## src/rtl/ifetch_refill_pkg.sv

```systemverilog
//------------------------------------------------------------------------------
// ifetch_refill_pkg : shared types and flag encodings for the I-cache refill engine
// Rev 1.0
//------------------------------------------------------------------------------
`default_nettype none

package ifetch_refill_pkg;

  typedef enum logic [4:0] {
    ST_IDLE  = 5'b00001,
    ST_REQ   = 5'b00010,
    ST_FILL  = 5'b00100,
    ST_DRAIN = 5'b01000,
    ST_DONE  = 5'b10000
  } refill_state_t;

  localparam logic [1:0] FLAG_VALID    = 2'b01;
  localparam logic [1:0] FLAG_DIRTY    = 2'b10;
  localparam logic [1:0] FLAGS_INVALID = 2'b00;
  // Instruction lines are never written by the core, so a filled line is valid and clean.
  localparam logic [1:0] FLAGS_FILLED  = FLAG_VALID & ~FLAG_DIRTY;

  function automatic int clog2_min1(input int n);
    return (n > 1) ? $clog2(n) : 1;
  endfunction

endpackage

`default_nettype wire

```

## src/rtl/ifetch_refill_if.sv

```systemverilog
//------------------------------------------------------------------------------
// ifetch_refill_if : main-bus read channel between the refill engine and the bus
// Rev 1.0
//------------------------------------------------------------------------------
`default_nettype none

interface ifetch_refill_if #(
  parameter int PADDR_W = 29
);
  logic               rf_cvalid;
  logic               bmain_cready;
  logic               rf_cmd;
  logic [PADDR_W-3:0] rf_addr;
  logic               bmain_rvalid;
  logic               rf_rready;
  logic               bmain_rlast;
  logic [31:0]        bmain_rdata;
  logic               bmain_error;
  logic               rf_eack;

  modport master (
    output rf_cvalid, rf_cmd, rf_addr, rf_rready, rf_eack,
    input  bmain_cready, bmain_rvalid, bmain_rlast, bmain_rdata, bmain_error
  );

  modport slave (
    input  rf_cvalid, rf_cmd, rf_addr, rf_rready, rf_eack,
    output bmain_cready, bmain_rvalid, bmain_rlast, bmain_rdata, bmain_error
  );
endinterface

`default_nettype wire

```

## src/rtl/ifetch_refill_rr_victim.sv

```systemverilog
//------------------------------------------------------------------------------
// rr_victim : round-robin victim-way pointer, advanced once per completed fill
// Rev 1.0
//------------------------------------------------------------------------------
`default_nettype none

module rr_victim
  import ifetch_refill_pkg::*;
#(
  parameter int WAYS = 2
) (
  input  wire logic                        clk_core,
  input  wire logic                        reset_n,
  input  wire logic                        advance,
  output logic [clog2_min1(WAYS)-1:0]      victim
);

  localparam int WAY_W = clog2_min1(WAYS);

  generate
    if (WAYS > 1) begin : g_multi
      // WAYS is a power of two, so the natural wrap of the counter is modulo WAYS.
      always_ff @(posedge clk_core or negedge reset_n) begin
        if (!reset_n) begin
          victim <= '0;
        end else if (advance) begin
          victim <= victim + WAY_W'(1);
        end
      end
    end else begin : g_single
      assign victim = '0;
    end
  endgenerate

endmodule

`default_nettype wire

```

## src/rtl/ifetch_refill.sv

```systemverilog
//------------------------------------------------------------------------------
// ifetch_refill : critical-word-first I-cache refill engine, round-robin victim.
// Optional: IFETCH_EARLY_RESTART_EN returns the missed word as beat 0 arrives.
// Rev 1.0
//------------------------------------------------------------------------------
`default_nettype none

module ifetch_refill
  import ifetch_refill_pkg::*;
#(
  parameter int PADDR_W    = 29,
  parameter int LINE_WORDS = 4,
  parameter int SETS       = 256,
  parameter int WAYS       = 2
) (
  input  wire logic                                              clk_core,
  input  wire logic                                              reset_n,
  input  wire logic                                              miss_valid,
  input  wire logic [PADDR_W-3:0]                                miss_addr,
  output logic                                                   miss_ready,
  input  wire logic                                              kill,
  output logic                                                   rf_busy,
  output logic                                                   rf_insn_valid,
  output logic [31:0]                                            rf_insn,
  output logic                                                   rf_exc,
  ifetch_refill_if.master                                        bus,
  output logic                                                   rf_data_we,
  output logic [clog2_min1(WAYS)-1:0]                            rf_data_way,
  output logic [$clog2(SETS)+$clog2(LINE_WORDS)-1:0]             rf_data_index,
  output logic [31:0]                                            rf_data_wdata,
  output logic                                                   rf_tag_we,
  output logic [clog2_min1(WAYS)-1:0]                            rf_tag_way,
  output logic [$clog2(SETS)-1:0]                                rf_tag_index,
  output logic [PADDR_W-2-$clog2(LINE_WORDS)-$clog2(SETS)-1:0]   rf_tag,
  output logic [1:0]                                             rf_flags
);

  localparam int OFF_W = $clog2(LINE_WORDS);
  localparam int IDX_W = $clog2(SETS);
  localparam int WAY_W = clog2_min1(WAYS);
  localparam int TAG_W = PADDR_W - 2 - OFF_W - IDX_W;
  localparam int WA_W  = PADDR_W - 2;
  localparam logic [OFF_W-1:0] LAST_BEAT = OFF_W'(LINE_WORDS - 1);

  refill_state_t    state_q, state_d;
  logic [WA_W-1:0]  addr_q;
  logic [WAY_W-1:0] way_q;
  logic [OFF_W-1:0] off_q;
  logic [OFF_W-1:0] beat_q;
  logic [31:0]      insn_q;
  logic [WAY_W-1:0] victim;
  logic             accept;
  logic             beat_wr;
  logic             advance;

  logic [IDX_W-1:0] miss_set, set_q;
  logic [TAG_W-1:0] miss_tag, tag_q;

  assign miss_set = miss_addr[OFF_W+IDX_W-1:OFF_W];
  assign miss_tag = miss_addr[WA_W-1:OFF_W+IDX_W];
  assign set_q    = addr_q[OFF_W+IDX_W-1:OFF_W];
  assign tag_q    = addr_q[WA_W-1:OFF_W+IDX_W];

  rr_victim #(
    .WAYS (WAYS)
  ) u_victim (
    .clk_core (clk_core),
    .reset_n  (reset_n),
    .advance  (advance),
    .victim   (victim)
  );

  always_ff @(posedge clk_core or negedge reset_n) begin
    if (!reset_n) begin
      state_q <= ST_IDLE;
      addr_q  <= '0;
      way_q   <= '0;
      off_q   <= '0;
      beat_q  <= '0;
      insn_q  <= '0;
    end else begin
      state_q <= state_d;
      if (accept) begin
        addr_q <= miss_addr;
        way_q  <= victim;
        off_q  <= miss_addr[OFF_W-1:0];
        beat_q <= '0;
      end else if (beat_wr) begin
        off_q  <= off_q + OFF_W'(1);
        beat_q <= beat_q + OFF_W'(1);
        if (beat_q == '0) begin
          insn_q <= bus.bmain_rdata;
        end
      end
    end
  end

  always_comb begin
    state_d       = state_q;
    accept        = 1'b0;
    beat_wr       = 1'b0;
    advance       = 1'b0;
    miss_ready    = 1'b0;
    rf_insn_valid = 1'b0;
    rf_exc        = 1'b0;
    bus.rf_cvalid = 1'b0;
    bus.rf_rready = 1'b0;
    rf_tag_we     = 1'b0;
    rf_tag_way    = way_q;
    rf_tag_index  = set_q;
    rf_tag        = tag_q;
    rf_flags      = FLAGS_INVALID;

    unique case (state_q)
      ST_IDLE: begin
        miss_ready = ~bus.bmain_error;
        if (bus.bmain_error) begin
          rf_exc = 1'b1;
        end else if (miss_valid && !kill) begin
          // Invalidate the victim up front so a half-filled line can never hit.
          accept       = 1'b1;
          rf_tag_we    = 1'b1;
          rf_tag_way   = victim;
          rf_tag_index = miss_set;
          rf_tag       = miss_tag;
          state_d      = ST_REQ;
        end
      end

      ST_REQ: begin
        bus.rf_cvalid = 1'b1;
        if (bus.bmain_error) begin
          rf_exc  = 1'b1;
          state_d = ST_IDLE;
        end else if (bus.bmain_cready) begin
          // A command accepted alongside kill still produces a burst that must be drained.
          state_d = kill ? ST_DRAIN : ST_FILL;
        end else if (kill) begin
          state_d = ST_IDLE;
        end
      end

      ST_FILL: begin
        bus.rf_rready = 1'b1;
        if (bus.bmain_error) begin
          rf_exc  = 1'b1;
          state_d = ST_IDLE;
        end else if (kill) begin
          state_d = (bus.bmain_rvalid && bus.bmain_rlast) ? ST_IDLE : ST_DRAIN;
        end else if (bus.bmain_rvalid) begin
`ifdef IFETCH_EARLY_RESTART_EN
          if (beat_q == '0) begin
            rf_insn_valid = 1'b1;
          end
`endif
          if (bus.bmain_rlast != (beat_q == LAST_BEAT)) begin
            rf_exc  = 1'b1;
            state_d = ST_IDLE;
          end else begin
            beat_wr = 1'b1;
            if (beat_q == LAST_BEAT) begin
              rf_tag_we = 1'b1;
              rf_flags  = FLAGS_FILLED;
              advance   = 1'b1;
`ifdef IFETCH_EARLY_RESTART_EN
              state_d   = ST_IDLE;
`else
              state_d   = ST_DONE;
`endif
            end
          end
        end
      end

      ST_DRAIN: begin
        bus.rf_rready = 1'b1;
        if (bus.bmain_error || (bus.bmain_rvalid && bus.bmain_rlast)) begin
          state_d = ST_IDLE;
        end
      end

      ST_DONE: begin
        state_d = ST_IDLE;
        if (bus.bmain_error) begin
          // The tag was just marked valid; take it back so the line stays invalid.
          rf_exc    = 1'b1;
          rf_tag_we = 1'b1;
        end else begin
          rf_insn_valid = ~kill;
        end
      end

      default: begin
        state_d = ST_IDLE;
      end
    endcase
  end

`ifdef IFETCH_EARLY_RESTART_EN
  assign rf_insn = (state_q == ST_FILL && beat_q == '0) ? bus.bmain_rdata : insn_q;
`else
  assign rf_insn = insn_q;
`endif

  assign rf_busy       = (state_q != ST_IDLE);
  assign bus.rf_cmd    = 1'b1;
  assign bus.rf_addr   = addr_q;
  assign bus.rf_eack   = bus.bmain_error;
  assign rf_data_we    = beat_wr;
  assign rf_data_way   = way_q;
  assign rf_data_index = {set_q, off_q};
  assign rf_data_wdata = beat_wr ? bus.bmain_rdata : 32'd0;

endmodule

`default_nettype wire

```

## src/flat_wrapper.sv

```systemverilog
// flat-port wrapper written by rule: the top's interface ports become plain ports
module ifetch_refill_flat import ifetch_refill_pkg::*;
#(
  parameter int PADDR_W    = 29,
  parameter int LINE_WORDS = 4,
  parameter int SETS       = 256,
  parameter int WAYS       = 2
)
  (clk_core, reset_n, miss_valid, miss_addr, miss_ready, kill, rf_busy, rf_insn_valid, rf_insn, rf_exc, rf_data_we, rf_data_way, rf_data_index, rf_data_wdata, rf_tag_we, rf_tag_way, rf_tag_index, rf_tag, rf_flags, bus_rf_cvalid, bus_rf_cmd, bus_rf_addr, bus_rf_rready, bus_rf_eack, bus_bmain_cready, bus_bmain_rvalid, bus_bmain_rlast, bus_bmain_rdata, bus_bmain_error);
  ifetch_refill_if #(.PADDR_W(PADDR_W)) bus_i ();
  input  wire logic clk_core;
  input  wire logic reset_n;
  input  wire logic miss_valid;
  input  wire logic [PADDR_W-3:0] miss_addr;
  output logic miss_ready;
  input  wire logic kill;
  output logic rf_busy;
  output logic rf_insn_valid;
  output logic [31:0] rf_insn;
  output logic rf_exc;
  output logic rf_data_we;
  output logic [clog2_min1(WAYS)-1:0] rf_data_way;
  output logic [$clog2(SETS)+$clog2(LINE_WORDS)-1:0] rf_data_index;
  output logic [31:0] rf_data_wdata;
  output logic rf_tag_we;
  output logic [clog2_min1(WAYS)-1:0] rf_tag_way;
  output logic [$clog2(SETS)-1:0] rf_tag_index;
  output logic [PADDR_W-2-$clog2(LINE_WORDS)-$clog2(SETS)-1:0] rf_tag;
  output logic [1:0] rf_flags;
  output wire logic [$bits(bus_i.rf_cvalid)-1:0] bus_rf_cvalid;
  output wire logic [$bits(bus_i.rf_cmd)-1:0] bus_rf_cmd;
  output wire logic [$bits(bus_i.rf_addr)-1:0] bus_rf_addr;
  output wire logic [$bits(bus_i.rf_rready)-1:0] bus_rf_rready;
  output wire logic [$bits(bus_i.rf_eack)-1:0] bus_rf_eack;
  input wire logic [$bits(bus_i.bmain_cready)-1:0] bus_bmain_cready;
  input wire logic [$bits(bus_i.bmain_rvalid)-1:0] bus_bmain_rvalid;
  input wire logic [$bits(bus_i.bmain_rlast)-1:0] bus_bmain_rlast;
  input wire logic [$bits(bus_i.bmain_rdata)-1:0] bus_bmain_rdata;
  input wire logic [$bits(bus_i.bmain_error)-1:0] bus_bmain_error;
  assign bus_rf_cvalid = bus_i.rf_cvalid;
  assign bus_rf_cmd = bus_i.rf_cmd;
  assign bus_rf_addr = bus_i.rf_addr;
  assign bus_rf_rready = bus_i.rf_rready;
  assign bus_rf_eack = bus_i.rf_eack;
  assign bus_i.bmain_cready = bus_bmain_cready;
  assign bus_i.bmain_rvalid = bus_bmain_rvalid;
  assign bus_i.bmain_rlast = bus_bmain_rlast;
  assign bus_i.bmain_rdata = bus_bmain_rdata;
  assign bus_i.bmain_error = bus_bmain_error;
  ifetch_refill #(.PADDR_W(PADDR_W), .LINE_WORDS(LINE_WORDS), .SETS(SETS), .WAYS(WAYS)) u_core (.clk_core(clk_core), .reset_n(reset_n), .miss_valid(miss_valid), .miss_addr(miss_addr), .miss_ready(miss_ready), .kill(kill), .rf_busy(rf_busy), .rf_insn_valid(rf_insn_valid), .rf_insn(rf_insn), .rf_exc(rf_exc), .bus(bus_i), .rf_data_we(rf_data_we), .rf_data_way(rf_data_way), .rf_data_index(rf_data_index), .rf_data_wdata(rf_data_wdata), .rf_tag_we(rf_tag_we), .rf_tag_way(rf_tag_way), .rf_tag_index(rf_tag_index), .rf_tag(rf_tag), .rf_flags(rf_flags));
endmodule
```

## config.mk

```make
export PLATFORM = ihp-sg13g2
export DESIGN_NAME = ifetch_refill_flat
export DESIGN_NICKNAME = d
export VERILOG_FILES = /design/src/rtl/ifetch_refill_pkg.sv /design/src/rtl/ifetch_refill_if.sv /design/src/rtl/ifetch_refill_rr_victim.sv /design/src/rtl/ifetch_refill.sv /design/src/flat_wrapper.sv
export SDC_FILE = /design/constraint.sdc
export NUM_CORES = 1
export LEC_CHECK = 0
export BUFFER_PORTS_ARGS = -buffer_cell sg13g2_buf_4
export CORE_AREA = 18 18 130 133
export DETAILED_ROUTE_END_ITERATION = 8
export DIE_AREA = 0 0 148 151
export PLACE_DENSITY = 0.87
export SLEW_MARGIN = 20
export SYNTH_ARGS = -nofsm -noshare
export SYNTH_HDL_FRONTEND = slang
export SYNTH_SLANG_ARGS = --single-unit
export TNS_END_PERCENT = 10
```

## constraint.sdc

```tcl
create_clock -name clk_core -period 2.27 [get_ports clk_core]
set_input_delay 0.1135 -clock clk_core [delete_from_list [all_inputs] [get_ports clk_core]]
set_output_delay 0.1135 -clock clk_core [all_outputs]
set_load 0.02 [all_outputs]
```

## ihp-sg13g2_excerpts/config.mk

```make
# From ihp-sg13g2/config.mk (excerpt)
# A value set with ?= is a default, which the design's own settings replace.
export DONT_USE_CELLS += \
sg13g2_lgcp_1 \
sg13g2_sighold \
sg13g2_slgcp_1 \
sg13g2_dfrbp_2
export IO_PLACER_V ?= Metal2
export IO_PLACER_H ?= Metal3
export CORE_MARGIN ?= 17.5
export PLACE_DENSITY ?= 0.65
export MIN_ROUTING_LAYER    ?= Metal2
export MAX_ROUTING_LAYER    ?= Metal5
```

## ihp-sg13g2_excerpts/tech.lef

```lef
# From ihp-sg13g2/lef/sg13g2_tech.lef (excerpt)
LAYER Metal1
  TYPE ROUTING ;
  DIRECTION HORIZONTAL ;
  PITCH 0.42 ;
  WIDTH 0.16 ;
END Metal1
LAYER Metal2
  TYPE ROUTING ;
  DIRECTION VERTICAL ;
  PITCH 0.48 ;
  WIDTH 0.20 ;
END Metal2
LAYER Metal3
  TYPE ROUTING ;
  DIRECTION HORIZONTAL ;
  PITCH 0.42 ;
  WIDTH 0.20 ;
END Metal3
LAYER Metal4
  TYPE ROUTING ;
  DIRECTION VERTICAL ;
  PITCH 0.48 ;
  WIDTH 0.20 ;
END Metal4
LAYER Metal5
  TYPE ROUTING ;
  DIRECTION HORIZONTAL ;
  PITCH 0.42 ;
  WIDTH 0.20 ;
END Metal5
# From ihp-sg13g2/lef/sg13g2_stdcell.lef (excerpt)
SITE CoreSite
  CLASS CORE ;
  SIZE 0.48 BY 3.78 ;
END CoreSite
```

## ihp-sg13g2_excerpts/setRC.tcl

```tcl
# From ihp-sg13g2/setRC.tcl (excerpt)
# kohm/um and pF/um, for estimates until the routed wires are extracted.
set_layer_rc -layer Metal2 -resistance 2.53519E-03 -capacitance 1.69121E-04
set_layer_rc -layer Metal3 -resistance 1.54329E-03 -capacitance 1.82832E-04
set_layer_rc -layer Metal4 -resistance 6.31424E-04 -capacitance 1.66454E-04
set_layer_rc -layer Metal5 -resistance 6.84051E-04 -capacitance 8.57431E-05
set_wire_rc -signal -resistance 2.07259E-03 -capacitance 1.73072E-04
set_wire_rc -clock -resistance 2.48603E-03 -capacitance 1.44812E-04
```

## ihp-sg13g2_excerpts/cells.lib

```liberty
/* Excerpt of the cell library that the flow read, with its values unchanged. Cells: for some kinds
   of gate, the type with the most total area after synthesis (run 1). Some cells of the worst setup
   path after synthesis (run 1) are included. Delay tables are given for some arcs of that path, cut
   to the rows and columns near its slews and loads. Where several tables fit an arc's edges, the
   slowest sets its delay; tables that set no delay on this path are left out. Everything else is
   left out. */
/* ihp-sg13g2/lib/sg13g2_stdcell_typ_1p20V_25C.lib */
library (sg13g2_stdcell_typ_1p20V_25C) {
  delay_model : table_lookup;
  capacitive_load_unit (1,pf);
  leakage_power_unit : "1pW";
  time_unit : "1ns";
  voltage_unit : "1V";
  input_threshold_pct_fall : 50;
  input_threshold_pct_rise : 50;
  nom_temperature : 25;
  nom_voltage : 1.2;
  output_threshold_pct_fall : 50;
  output_threshold_pct_rise : 50;
  slew_lower_threshold_pct_fall : 20;
  slew_lower_threshold_pct_rise : 20;
  slew_upper_threshold_pct_fall : 80;
  slew_upper_threshold_pct_rise : 80;
  operating_conditions (sg13g2_stdcell_typ_1p20V_25C) {
    process : 1;
    temperature : 25;
    voltage : 1.2;
  }
  lu_table_template (TIMING_DELAY_7x7ds1) {
    variable_1 : input_net_transition;
    variable_2 : total_output_net_capacitance;
  }
  cell (sg13g2_and2_1) {
    area : 9.072;
    cell_leakage_power : 137.61;
    pin (X) {
      direction : "output";
      function : "(A*B)";
      max_capacitance : 0.3;
    }
    pin (A) {
      direction : "input";
      capacitance : 0.00254256;
    }
    pin (B) {
      direction : "input";
      capacitance : 0.00253612;
    }
  }
  cell (sg13g2_and3_1) {
    area : 12.7008;
    pin (X) {
      direction : "output";
      function : "(A*B*C)";
      max_capacitance : 0.3;
      timing () {
        related_pin : "C";
        timing_sense : positive_unate;
        timing_type : combinational;
        cell_rise (TIMING_DELAY_7x7ds1) {
          index_1 ("0.0966, 0.174, 0.3294");
          index_2 ("0.001, 0.0234");
          values ( \
            "0.132, 0.208011", \
            "0.152779, 0.230248", \
            "0.18448, 0.264937" \
          );
        }
      }
    }
    pin (A) {
      direction : "input";
      capacitance : 0.00253572;
    }
    pin (B) {
      direction : "input";
      capacitance : 0.00251441;
    }
    pin (C) {
      direction : "input";
      capacitance : 0.00252248;
    }
  }
  cell (sg13g2_buf_16) {
    area : 45.36;
    cell_leakage_power : 1385.39;
    pin (X) {
      direction : "output";
      function : "A";
      max_capacitance : 4.8;
    }
    pin (A) {
      direction : "input";
      capacitance : 0.0170499;
    }
  }
  cell (sg13g2_buf_4) {
    area : 14.5152;
    pin (X) {
      direction : "output";
      function : "A";
      max_capacitance : 1.2;
      timing () {
        related_pin : "A";
        timing_sense : positive_unate;
        timing_type : combinational;
        cell_rise (TIMING_DELAY_7x7ds1) {
          index_1 ("0.0186, 0.0966, 0.174");
          index_2 ("0.001, 0.0936");
          values ( \
            "0.0708627, 0.146472", \
            "0.112562, 0.189354", \
            "0.142069, 0.221334" \
          );
        }
      }
    }
    pin (A) {
      direction : "input";
      capacitance : 0.00370215;
    }
  }
  cell (sg13g2_dfrbpq_1) {
    area : 48.9888;
    cell_leakage_power : 510.516;
    pin (Q) {
      direction : "output";
      function : "IQ";
      max_capacitance : 0.3;
      timing () {
        related_pin : "CLK";
        timing_sense : non_unate;
        timing_type : rising_edge;
        cell_fall (TIMING_DELAY_7x7ds1) {
          index_1 ("0.0186, 0.0966");
          index_2 ("0.001, 0.0234, 0.039");
          values ( \
            "0.154285, 0.209118, 0.243731", \
            "0.191894, 0.246853, 0.281603" \
          );
        }
      }
    }
    pin (CLK) {
      direction : "input";
      capacitance : 0.00276968;
    }
    pin (D) {
      direction : "input";
      capacitance : 0.00141962;
    }
    pin (RESET_B) {
      direction : "input";
      capacitance : 0.00508666;
    }
    ff (IQ,IQN) {
      clear : "RESET_B'";
      clocked_on : "CLK";
      next_state : "D";
    }
  }
  cell (sg13g2_mux2_1) {
    area : 18.144;
    cell_leakage_power : 246.339;
    pin (X) {
      direction : "output";
      function : "(!S*A0)+(S*A1)";
      max_capacitance : 0.3;
      timing () {
        related_pin : "S";
        timing_sense : negative_unate;
        timing_type : combinational;
        when : "(A0 * !A1)";
        cell_fall (TIMING_DELAY_7x7ds1) {
          index_1 ("0.0186, 0.0966");
          index_2 ("0.001, 0.0234");
          values ( \
            "0.138607, 0.204684", \
            "0.171992, 0.237997" \
          );
        }
      }
    }
    pin (A0) {
      direction : "input";
      capacitance : 0.00278055;
    }
    pin (A1) {
      direction : "input";
      capacitance : 0.00288461;
    }
    pin (S) {
      direction : "input";
      capacitance : 0.00505031;
    }
  }
  cell (sg13g2_nor4_1) {
    area : 10.8864;
    pin (Y) {
      direction : "output";
      function : "!(A+B+C+D)";
      max_capacitance : 0.3;
      timing () {
        related_pin : "C";
        timing_sense : negative_unate;
        timing_type : combinational;
        cell_rise (TIMING_DELAY_7x7ds1) {
          index_1 ("0.0186, 0.0966");
          index_2 ("0.001, 0.0234, 0.039");
          values ( \
            "0.0976314, 0.364548, 0.54786", \
            "0.121566, 0.390387, 0.574334" \
          );
        }
      }
    }
    pin (A) {
      direction : "input";
      capacitance : 0.00298675;
    }
    pin (B) {
      direction : "input";
      capacitance : 0.003003;
    }
    pin (C) {
      direction : "input";
      capacitance : 0.00297233;
    }
    pin (D) {
      direction : "input";
      capacitance : 0.00283259;
    }
  }
  cell (sg13g2_o21ai_1) {
    area : 9.072;
    cell_leakage_power : 126.64;
    pin (Y) {
      direction : "output";
      function : "!((A1+A2)*B1)";
      max_capacitance : 0.3;
    }
    pin (A1) {
      direction : "input";
      capacitance : 0.00337155;
    }
    pin (A2) {
      direction : "input";
      capacitance : 0.0033406;
    }
    pin (B1) {
      direction : "input";
      capacitance : 0.00320963;
    }
  }
}
```

# The excerpt's cells in the synthesized netlist (run 1)
synth_cell_usage:
  columns: ["cell_type", "count", "area_um2"]
  rows:
  - ["dfrbpq_1", 70, 3429.2]
  - ["mux2_1", 57, 1034.2]
  - ["and2_1", 37, 335.7]
  - ["buf_16", 3, 136.1]
  - ["o21ai_1", 9, 81.6]
  - ["buf_4", 4, 58.1]
  - ["nor4_1", 4, 43.5]
  - ["and3_1", 3, 38.1]
  - ["types not in the excerpt (29)", 99, 948.9]
  - ["all cells", 286, 6105.4]

# Worst setup path after synthesis (run 1), arc by arc
# No wires, ideal clock.
synth_launch:
  path_kind: "register to register"
  launch_clk_at_ns: 0.0000
synth_arcs:
  columns: ["cell_type", "pins", "edges", "input_slew_ns", "output_load_pF", "cell_delay_ns"]
  rows:
  - ["dfrbpq_1", "CLK->Q", "rise->fall", 0.0000, 0.0258, 0.2054]
  - ["nor4_1", "C->Y", "fall->rise", 0.0858, 0.0118, 0.2479]
  - ["and3_1", "C->X", "rise->rise", 0.2581, 0.0039, 0.1800]
  - ["buf_4", "A->X", "rise->rise", 0.0392, 0.0464, 0.1191]
  - ["buf_4", "A->X", "rise->rise", 0.0627, 0.0510, 0.1356]
  - ["mux2_1", "S->X", "rise->fall", 0.0676, 0.0214, 0.2198]
synth_capture:
  arrival_time_ns: 1.1078
  t_required_ns: 2.1280
  slack_ns: 1.0202

==> results.py, run 1 <==
metrics = {
    "detailed_routing": {
        "drc": 0,
        "first_pass_iters": 4,
        "vias_per_cell": 5.73,
        "drt-initial-drc-count": 269,
        "wl_metal2_um": 11500,
        "ant_nets": 0,
        "routed-wl-metal4_um": 879,
        "dr_wl_metal3_um": 6920,
        "num_vias": 3319,
        "routed_wl_um": 19300,
        "wl_per_cell_um": 33.4,
    },
    "pwr": {
        "p_per_area_nw_per_um2": 345,
        "p_leak_nw": 268,
        "peakVddDrop_mv": 3.42,
    },
    "timing": {
        "final-setup-viol-count": 0,
        "skew_ps": 7.44,
        "period_needed_ps": 1960,
        "tightest_slew_ps": 377,
        "hold_violations": 0,
        "drv_fanout": 1,
        "worst_slew_margin_rel_pct": 84.9,
        "fmax_ghz": 0.511,
        "drv_slew": 0,
        "min_period_over_period_pct": 86.2,
        "rsz0062_at_grt": "no",
        "fin_setup_tns_ps": 0,
    },
    "global_route": {
        "grt_max_degree": 17,
        "antenna_found_initial": 0,
        "grt_util_all_layers_pct": 11.6,
        "grt_pass1_wl_um": 27500,
        "grt_pass1_vias": 3366,
        "grt.overflow.total": 0,
    },
    "final_layout": {
        "antennaDiodeCount": 0,
        "syn_to_final_growth_pct": 69.5,
        "final_core_util_pct": 81.9,
        "mostFrequentLayoutCells": "buf_4 (205), dfrbpq_1 (70), dlygate4sd3_1 (60)",
        "fill_cells": 429,
        "drive_above_1_share_pct": 39.4,
        "final_common_cell": "buf_4",
        "instances_no_fill": 579,
        "nets": 638,
    },
    "synth": {
        "avgSynthCellArea_um2": 21.3,
        "yosys_warnings": 1,
        "synth-seq-cells": 70,
        "ys.flop_type": "dfrbpq_1",
        "synth_fp_nets": 353,
        "synthCells": 286,
        "syn_area_um2": 6110,
        "yosysSeqAreaShare_pct": 56.2,
        "synth_cell_types": 37,
    },
    "setup_path": {
        "critical_path_class": "input port to output port",
        "arrival_ps": 1840,
        "startpoint_type": "input port",
        "worstPathMaxFanout": 8,
        "critical_path.endpoint_type": "output port",
        "crit_required_ps": 2160,
    },
    "clock_network": {
        "clk_latency_ps": 330,
        "cts_buffers": 17,
        "clkSinkCount": 70,
        "htreeDepth": 4,
        "cts_setup_buffers": 0,
        "clkTransAtPathRegs_ps": 30,
        "clk_path_buf_depth": 2,
        "cts_tree": "built",
        "clockRootBuffer": "buf_4",
    },
    "floorplan": {
        "chipHeight_um": 151,
        "core_um2": 12600,
        "start_util_pct": 48.3,
        "dieWidth_um": 148,
        "ios": 207,
        "die_area_um2": 22300,
        "tap_cells": 0,
        "rows": 30,
    },
    "run_status": {
        "status": "finished, violations left",
        "violations": "max-fanout violations",
    },
    "hold_path": {
        "hp-class": "input port to flop",
    },
    "placed_design": {
        "dp_hpwl_um": 13800,
        "routabilityCongestion": 0.519,
        "port_buffers": 204,
        "dp_cells": 492,
    },
    "job": {
        "drv_cap": 0,
    },
}
[cells by family (layout without fill, tap and decap cells)]
logic type / Yosys count / after routing / synth area share (%)
xor+xnor: 4 / 4 / 0.951
other cells: 2 / 2 / 0.238
buf+inv: 34 / 327 / 6.42
mux: 59 / 59 / 17.6
simple gates: 97 / 97 / 15.2
compound gates: 20 / 20 / 3.39
flops: 70 / 70 / 56.2
[timing repair]
item	CTS	global route
hold buffers	55	5
resized for setup	0	0
hold endpoints to repair	57	5
[final timing paths]
path / cells past startpoint / endpoint / start / slack (ps)
setup / recovery: 9 / rf_data_wdata[26] / kill / 310
max in group asynchronous: 5 / u_core.bus.rf_addr[7]$_DFFE_PN0P_ / reset_n / 1160
min in group asynchronous: 2 / u_core.rf_insn[29]$_DFFE_PN0P_ / reset_n / 360
hold / removal: 4 / u_core.bus.rf_addr[0]$_DFFE_PN0P_ / miss_addr[0] / 30
hold reg to reg: 1 / u_core.u_victim.victim$_DFFE_PN0P_ / u_core.u_victim.victim$_DFFE_PN0P_ / 280
setup reg to reg: 6 / u_core.rf_insn[1]$_DFFE_PN0P_ / u_core.state_q[2]$_DFFE_PN0P_ / 660
[flip-flops by register name, indices dropped and copies added (netlist names)]
name                    flops
u_core.rf_insn             32
u_core.bus.rf_addr         27
u_core.state_q              5
u_core.beat_q               2
u_core.off_q                2
u_core.rf_data_way          1
u_core.u_victim.victim      1
[per-stage QoR]
step                      hold WS (ps)  setup slack (ps)  area, um^2  total power [mW]
final                             25.7               313       10300              3.57
after floorplan                    211              1020        6110              2.16
after global routing              10.8               129       10300              3.68
after CTS                         1.35               349       10300              3.56
after global placement             272               747        8920              2.59
after detailed placement           273               676        8920              2.61
[final cells by class]
class	instances	area, um^2	area share [%]
Tie cell	2	14.5	0.140
Clock buffer	17	392	3.79
Inverter	9	49.0	0.474
Sequential cell	70	3430	33.1
Multi-Input combinational cell	180	2270	21.9
Clock inverter	10	54.4	0.526
Timing Repair Buffer	291	4140	40.0
[metal layers]
metal / global-route usage [%] / up-vias / share of wire [%]
Metal3: 14.9 / 131 / 36
Metal4: 0 / 4 / 4.5
Metal1: - / 1606 / -
Metal5: 0 / - / 0.25
Metal2: 34.4 / 1578 / 59
[power breakdown]
part	switching [mW]	total [mW]	internal [mW]
combinational	0.364	0.790	0.426
clock	0.352	0.896	0.543
sequential	0.0637	1.89	1.83
total	0.780	3.57	2.79
[worst max-delay path, cell delays in order]
cell,delay (ps)
dlygate4sd3_1,360
buf_4,90
or2_2,160
or4_2,300
nor2_2,180
buf_1,190
buf_1,180
and2_1,140
buf_4,120
[synth_stat cells (6+ instances only)]
cell type  number  area [um^2]
and2_1         37          336
buf_1          16          116
dfrbpq_1       70         3430
inv_1           9         49.0
mux2_1         57         1030
nand2_1         8         58.1
nand2b_1        6         54.4
nand3_1         7         63.5
nor2_1          8         58.1
o21ai_1         9         81.6
Power figures use the tool's default switching activity.
==> inputs of run 2 (changes only) <==
BUFFER_PORTS_ARGS = -buffer_cell sg13g2_buf_2   (was -buffer_cell sg13g2_buf_4)
==> run 2 against run 1 <==
The run still ends with max-fanout violations unresolved; non-clock buffer count fell by 3; cell count fell by 0.52%; first-iteration DRC count is 15% higher; cell area fell by 11%; global-route usage is 1.4 points lower; via count down 2.6%; utilization shrank 9.0 points; clock skew shrank 4.2 ps; total power down 5.2%.
==> results.py, run 2 (synthesized netlist as in run 1, its figures left out) <==
metrics = {
    "final_layout": {
        "syn_to_final_growth_pct": 50.8,
        "largest_reg_flops": 32,
        "fill_cells": 526,
        "nets": 635,
        "mostFrequentLayoutCells": "buf_2 (205), dfrbpq_1 (70), dlygate4sd3_1 (59)",
        "final_core_util_pct": 72.9,
        "antennaDiodeCount": 0,
        "drive_above_1_share_pct": 39.8,
        "final_common_cell": "buf_2",
    },
    "run_status": {
        "violations": "max-fanout violations",
        "status": "finished, violations left",
    },
    "timing": {
        "period_needed_ps": 2080,
        "setup_ws_ps": 191,
        "min_period_over_period_pct": 91.6,
        "tightest_slew_ps": 427,
        "fmax_ghz": 0.481,
        "skew_ps": 3.23,
        "drv_slew": 0,
        "hold_violations": 0,
        "worst_slew_margin_rel_pct": 83.0,
        "drv_fanout": 1,
        "final-setup-viol-count": 0,
        "rsz0062_at_grt": "no",
        "fin_setup_tns_ps": 0,
    },
    "placed_design": {
        "port_buffers": 204,
        "place_ws_ps": 551,
        "routabilityCongestion": 0.527,
        "dp_hpwl_um": 12900,
    },
    "detailed_routing": {
        "ant_nets": 0,
        "wl_per_cell_um": 29.9,
        "first_pass_iters": 4,
        "dr_wl_metal3_um": 6440,
        "drc": 0,
        "drt-initial-drc-count": 310,
        "num_vias": 3233,
        "routed-wl-metal4_um": 536,
        "vias_per_cell": 5.61,
        "routed_wl_um": 17200,
        "wl_metal2_um": 10200,
    },
    "clock_network": {
        "cts_setup_buffers": 0,
        "htreeDepth": 4,
        "clockRootBuffer": "buf_4",
        "clk_path_buf_depth": 2,
        "clkTransAtPathRegs_ps": 30,
        "clk_latency_ps": 330,
        "cts_buffers": 17,
        "cts_tree": "built",
        "clkSinkCount": 70,
    },
    "global_route": {
        "grt_pass1_wl_um": 24600,
        "antenna_found_initial": 0,
        "grt_pass1_vias": 3241,
        "grt_util_all_layers_pct": 10.2,
        "grt_max_degree": 17,
        "grt.overflow.total": 0,
    },
    "pwr": {
        "peakVddDrop_mv": 6.09,
        "p_leak_nw": 305,
        "p_per_area_nw_per_um2": 368,
    },
    "setup_path": {
        "critPathMostFrequentCell": "buf_2",
        "arrival_ps": 1970,
        "cp_slowest_cell": "nor4_1",
        "cp_cell_sequence": "nor4_1 > and3_1 > buf_2 > buf_1 > mux2_1 > buf_2",
        "critical_path_class": "flop to output port",
        "crit_required_ps": 2160,
        "startpoint_type": "flop",
        "max_stage_delay_ps": 320,
        "critPathTopFamily": "simple AND/OR/NAND/NOR gates",
        "critical_path.endpoint_type": "output port",
        "worstPathMaxFanout": 8,
        "worst-path-buf-inv": 3,
    },
    "hold_path": {
        "hp-class": "input port to flop",
    },
    "floorplan": {
        "start_util_pct": 48.3,
        "rows": 30,
        "die_area_um2": 22300,
        "tap_cells": 0,
        "ios": 207,
        "dieWidth_um": 148,
        "chipHeight_um": 151,
        "core_um2": 12600,
    },
    "job": {
        "drv_cap": 0,
    },
}
run 2: area by class of cell:
class	count	area, um^2	area share, %
inverter	9	49.0	0.532
clock buffer	17	392	4.26
timing repair buffer	288	3000	32.6
tie	2	14.5	0.158
multi-input combinational	180	2270	24.7
sequential	70	3430	37.2
clock inverter	10	54.4	0.591
run 2: stage by stage:
stage	instances	hold slack, ps	power [mW]	instance area [um^2]
floorplan	286	211	2.16	6110
global placement	490	271	2.44	7800
detailed placement	490	278	2.45	7800
CTS	571	0.742	3.38	9120
global route	576	20.5	3.49	9210
finish	576	25.2	3.39	9210
run 2: layer usage:
layer	GRT usage [%]	part of all wire (%)
Metal2	28.9	59
Metal3	13.6	37
Metal4	0.384	3.1
Metal5	0	0
run 2: what timing repair did:
action / in CTS / in global routing
setup endpoints to repair: 0 / 0
endpoints found under the hold margin: 53 / 5
resized for setup: 0 / 0
hold buffers: 54 / 5
run 2: worst paths after layout:
check                                                   start                                  to  slack [ps]  cells after the start
max in group asynchronous                             reset_n       u_core.state_q[4]$_DFFE_PN0P_        1680                      3
hold / removal                                   miss_addr[0]   u_core.bus.rf_addr[0]$_DFFE_PN0P_          30                      4
min in group asynchronous                             reset_n       u_core.state_q[0]$_DFFE_PN1P_          40                      1
setup / recovery                u_core.state_q[1]$_DFFE_PN0P_                     rf_tag_index[7]         190                      6
hold reg to reg            u_core.u_victim.victim$_DFFE_PN0P_  u_core.u_victim.victim$_DFFE_PN0P_         290                      1
setup reg to reg                u_core.state_q[2]$_DFFE_PN0P_      u_core.rf_insn[22]$_DFFE_PN0P_         560                      6
run 2: report_power, final:
| part | switching, mW | internal, mW |
|---|---|---|
| sequential | 0.0500 | 1.83 |
| combinational | 0.343 | 0.290 |
| clock | 0.335 | 0.543 |
run 2: tightest hold or removal path: cells and delay by family:
family,cells,cell delay (ps)
buffers and inverters,2,90
AOI/OAI and AO/OA,1,80
and+or+nand+nor,1,40
==> inputs of run 3 (changes only) <==
CELL_PAD_IN_SITES_DETAIL_PLACEMENT = 0   (was not set)
CELL_PAD_IN_SITES_GLOBAL_PLACEMENT = 1   (was not set)
CORE_AREA = 18 18 146 149   (was 18 18 130 133)
DIE_AREA = 0 0 164 167   (was 0 0 148 151)
PLACE_DENSITY = not set   (was 0.87)
PLACE_DENSITY_LB_ADDON = 0.1   (was not set)
SLEW_MARGIN = not set   (was 20)
==> run 3 against run 2 <==
The run still ends with max-fanout violations unresolved; non-clock buffer count stayed put; worst hold slack lost 9.0 ps; die area is 23% higher; sequential power about the same; wire length fell by 2.0%; fmax up 8.5%.
==> results.py, run 3 (synthesized netlist as in run 1, its figures left out) <==
metrics = {
    "setup_path": {
        "startpoint_type": "input port",
        "crit_required_ps": 2160,
        "r2r_start": "u_core.state_q[3]$_DFFE_PN0P_",
        "cp_cell_sequence": "dlygate4sd3_1 > buf_2 > or2_2 > or4_2 > nor2_2 > buf_2 > buf_1 > and2_1 > buf_2",
        "cp_slowest_cell": "dlygate4sd3_1",
        "worstPathMaxFanout": 8,
        "reg2reg_slack_ps": 800,
        "critical_path.endpoint_type": "output port",
        "ff2ff_path_depth": 5,
        "critical_path_class": "input port to output port",
        "max_stage_delay_ps": 360,
        "timing.rr.end": "u_core.rf_insn[30]$_DFFE_PN0P_",
        "critPathMostFrequentCell": "buf_2",
        "arrival_ps": 1800,
    },
    "clock_network": {
        "cts_tree": "built",
        "clk_latency_ps": 330,
        "ctsResizeCount": 0,
        "clockRootBuffer": "buf_4",
        "clk_path_buf_depth": 2,
        "htreeDepth": 4,
        "cts_buffers": 17,
        "cts_setup_buffers": 0,
        "hold_buffers": 58,
        "clkTransAtPathRegs_ps": 30,
        "clkSinkCount": 70,
    },
    "hold_path": {
        "holdPathEnd": "u_core.bus.rf_addr[25]$_DFFE_PN0P_",
        "hp-class": "input port to flop",
        "min-delay-start": "miss_addr[25]",
        "holdPathStages": 2,
    },
    "placed_design": {
        "dp_cells": 489,
        "place_ws_ps": 714,
        "dp_hpwl_um": 12900,
        "port_buffers": 204,
        "routabilityCongestion": 0.515,
    },
    "floorplan": {
        "dieWidth_um": 164,
        "ios": 207,
        "core_um2": 16400,
        "tap_cells": 0,
        "chipHeight_um": 167,
        "die_area_um2": 27400,
        "rows": 34,
        "start_util_pct": 37.2,
    },
    "timing": {
        "drv_fanout": 1,
        "setup_ws_ps": 354,
        "final-setup-viol-count": 0,
        "skew_ps": 2.43,
        "hold_violations": 0,
        "drv_slew": 0,
        "period_needed_ps": 1920,
        "worst_slew_margin_rel_pct": 83.2,
        "rsz0062_at_grt": "no",
        "fin_setup_tns_ps": 0,
        "min_period_over_period_pct": 84.4,
        "holdWs_ps": 16.2,
        "fmax_ghz": 0.522,
        "tightest_slew_ps": 422,
    },
    "final_layout": {
        "syn_to_final_growth_pct": 50.9,
        "final_common_cell": "buf_2",
        "largest_reg_flops": 32,
        "nets": 635,
        "instances_no_fill": 576,
        "antennaDiodeCount": 0,
        "mostFrequentLayoutCells": "buf_2 (205), dfrbpq_1 (70), dlygate4sd3_1 (60)",
        "final_core_util_pct": 56.2,
        "fill_cells": 856,
        "drive_above_1_share_pct": 39.8,
    },
    "detailed_routing": {
        "drc": 0,
        "wl_per_cell_um": 29.2,
        "vias_per_cell": 5.33,
        "num_vias": 3070,
        "routed_wl_um": 16800,
        "drt-initial-drc-count": 184,
        "first_pass_iters": 5,
        "ant_nets": 0,
    },
    "job": {
        "drv_cap": 0,
    },
    "pwr": {
        "p_per_area_nw_per_um2": 368,
        "p_leak_nw": 533,
        "peakVddDrop_mv": 4.48,
    },
    "global_route": {
        "grt_max_degree": 17,
        "grt.overflow.total": 0,
        "antenna_found_initial": 0,
        "grt_pass1_wl_um": 24700,
        "grt_pass1_vias": 3293,
        "grt_util_all_layers_pct": 8.09,
    },
    "run_status": {
        "status": "finished, violations left",
        "violations": "max-fanout violations",
    },
}
## run 3: changes by cell type in the layout (fill, tap and decap cells not counted)
| cell | delta |
|---|---|
| buf_1 | -1 |
| dlygate4sd3_1 | +1 |
## run 3: worst max path at each step
stage / end / from / cells after the start / slack (ps)
floorplan: u_core.bus.rf_addr[6]$_DFFE_PN0P_ / u_core.state_q[2]$_DFFE_PN0P_ / 5 / 1020
global placement: rf_data_wdata[26] / bus_bmain_error / 8 / 730
detailed placement: rf_data_wdata[28] / bus_bmain_error / 8 / 710
CTS: rf_tag[5] / u_core.state_q[2]$_DFFE_PN0P_ / 5 / 370
global route: rf_tag[6] / u_core.state_q[2]$_DFFE_PN0P_ / 5 / 220
finish: rf_data_wdata[25] / kill / 9 / 350
## run 3: critical path: cells and delay by family
family / cells / cell delay [ps]
buf+inv: 5 / 900
simple gates: 4 / 780
## run 3: final cells by class
cell class	count	area, um^2	share of cell area, %
Clock buffer	17	392	4.25
Clock inverter	10	54.4	0.591
Inverter	9	49.0	0.532
Sequential cell	70	3430	37.2
Tie cell	2	14.5	0.158
Timing Repair Buffer	288	3010	32.6
Multi-Input combinational cell	180	2270	24.6
## run 3: per-stage QoR
step	power [mW]	cell area, um^2
final	3.39	9220
after global routing	3.51	9220
after CTS	3.41	9180
after detailed placement	2.45	7790
after global placement	2.45	7790
after floorplan	2.16	6110
## run 3: where the power goes
group | switching [mW] | internal (mW) | total (mW)
clock | 0.344 | 0.543 | 0.888
combinational | 0.339 | 0.291 | 0.630
sequential | 0.0486 | 1.82 | 1.87
## run 3: per-layer routing
layer / routed length (um) / vias to the layer above / track usage (%) / share of wire [%]
Metal5: 0 / - / 0 / 0
Metal4: 120 / 0 / 0 / 0.71
Metal3: 7550 / 21 / 12.8 / 45
Metal2: 9180 / 1454 / 20.2 / 54
Metal1: - / 1595 / - / -
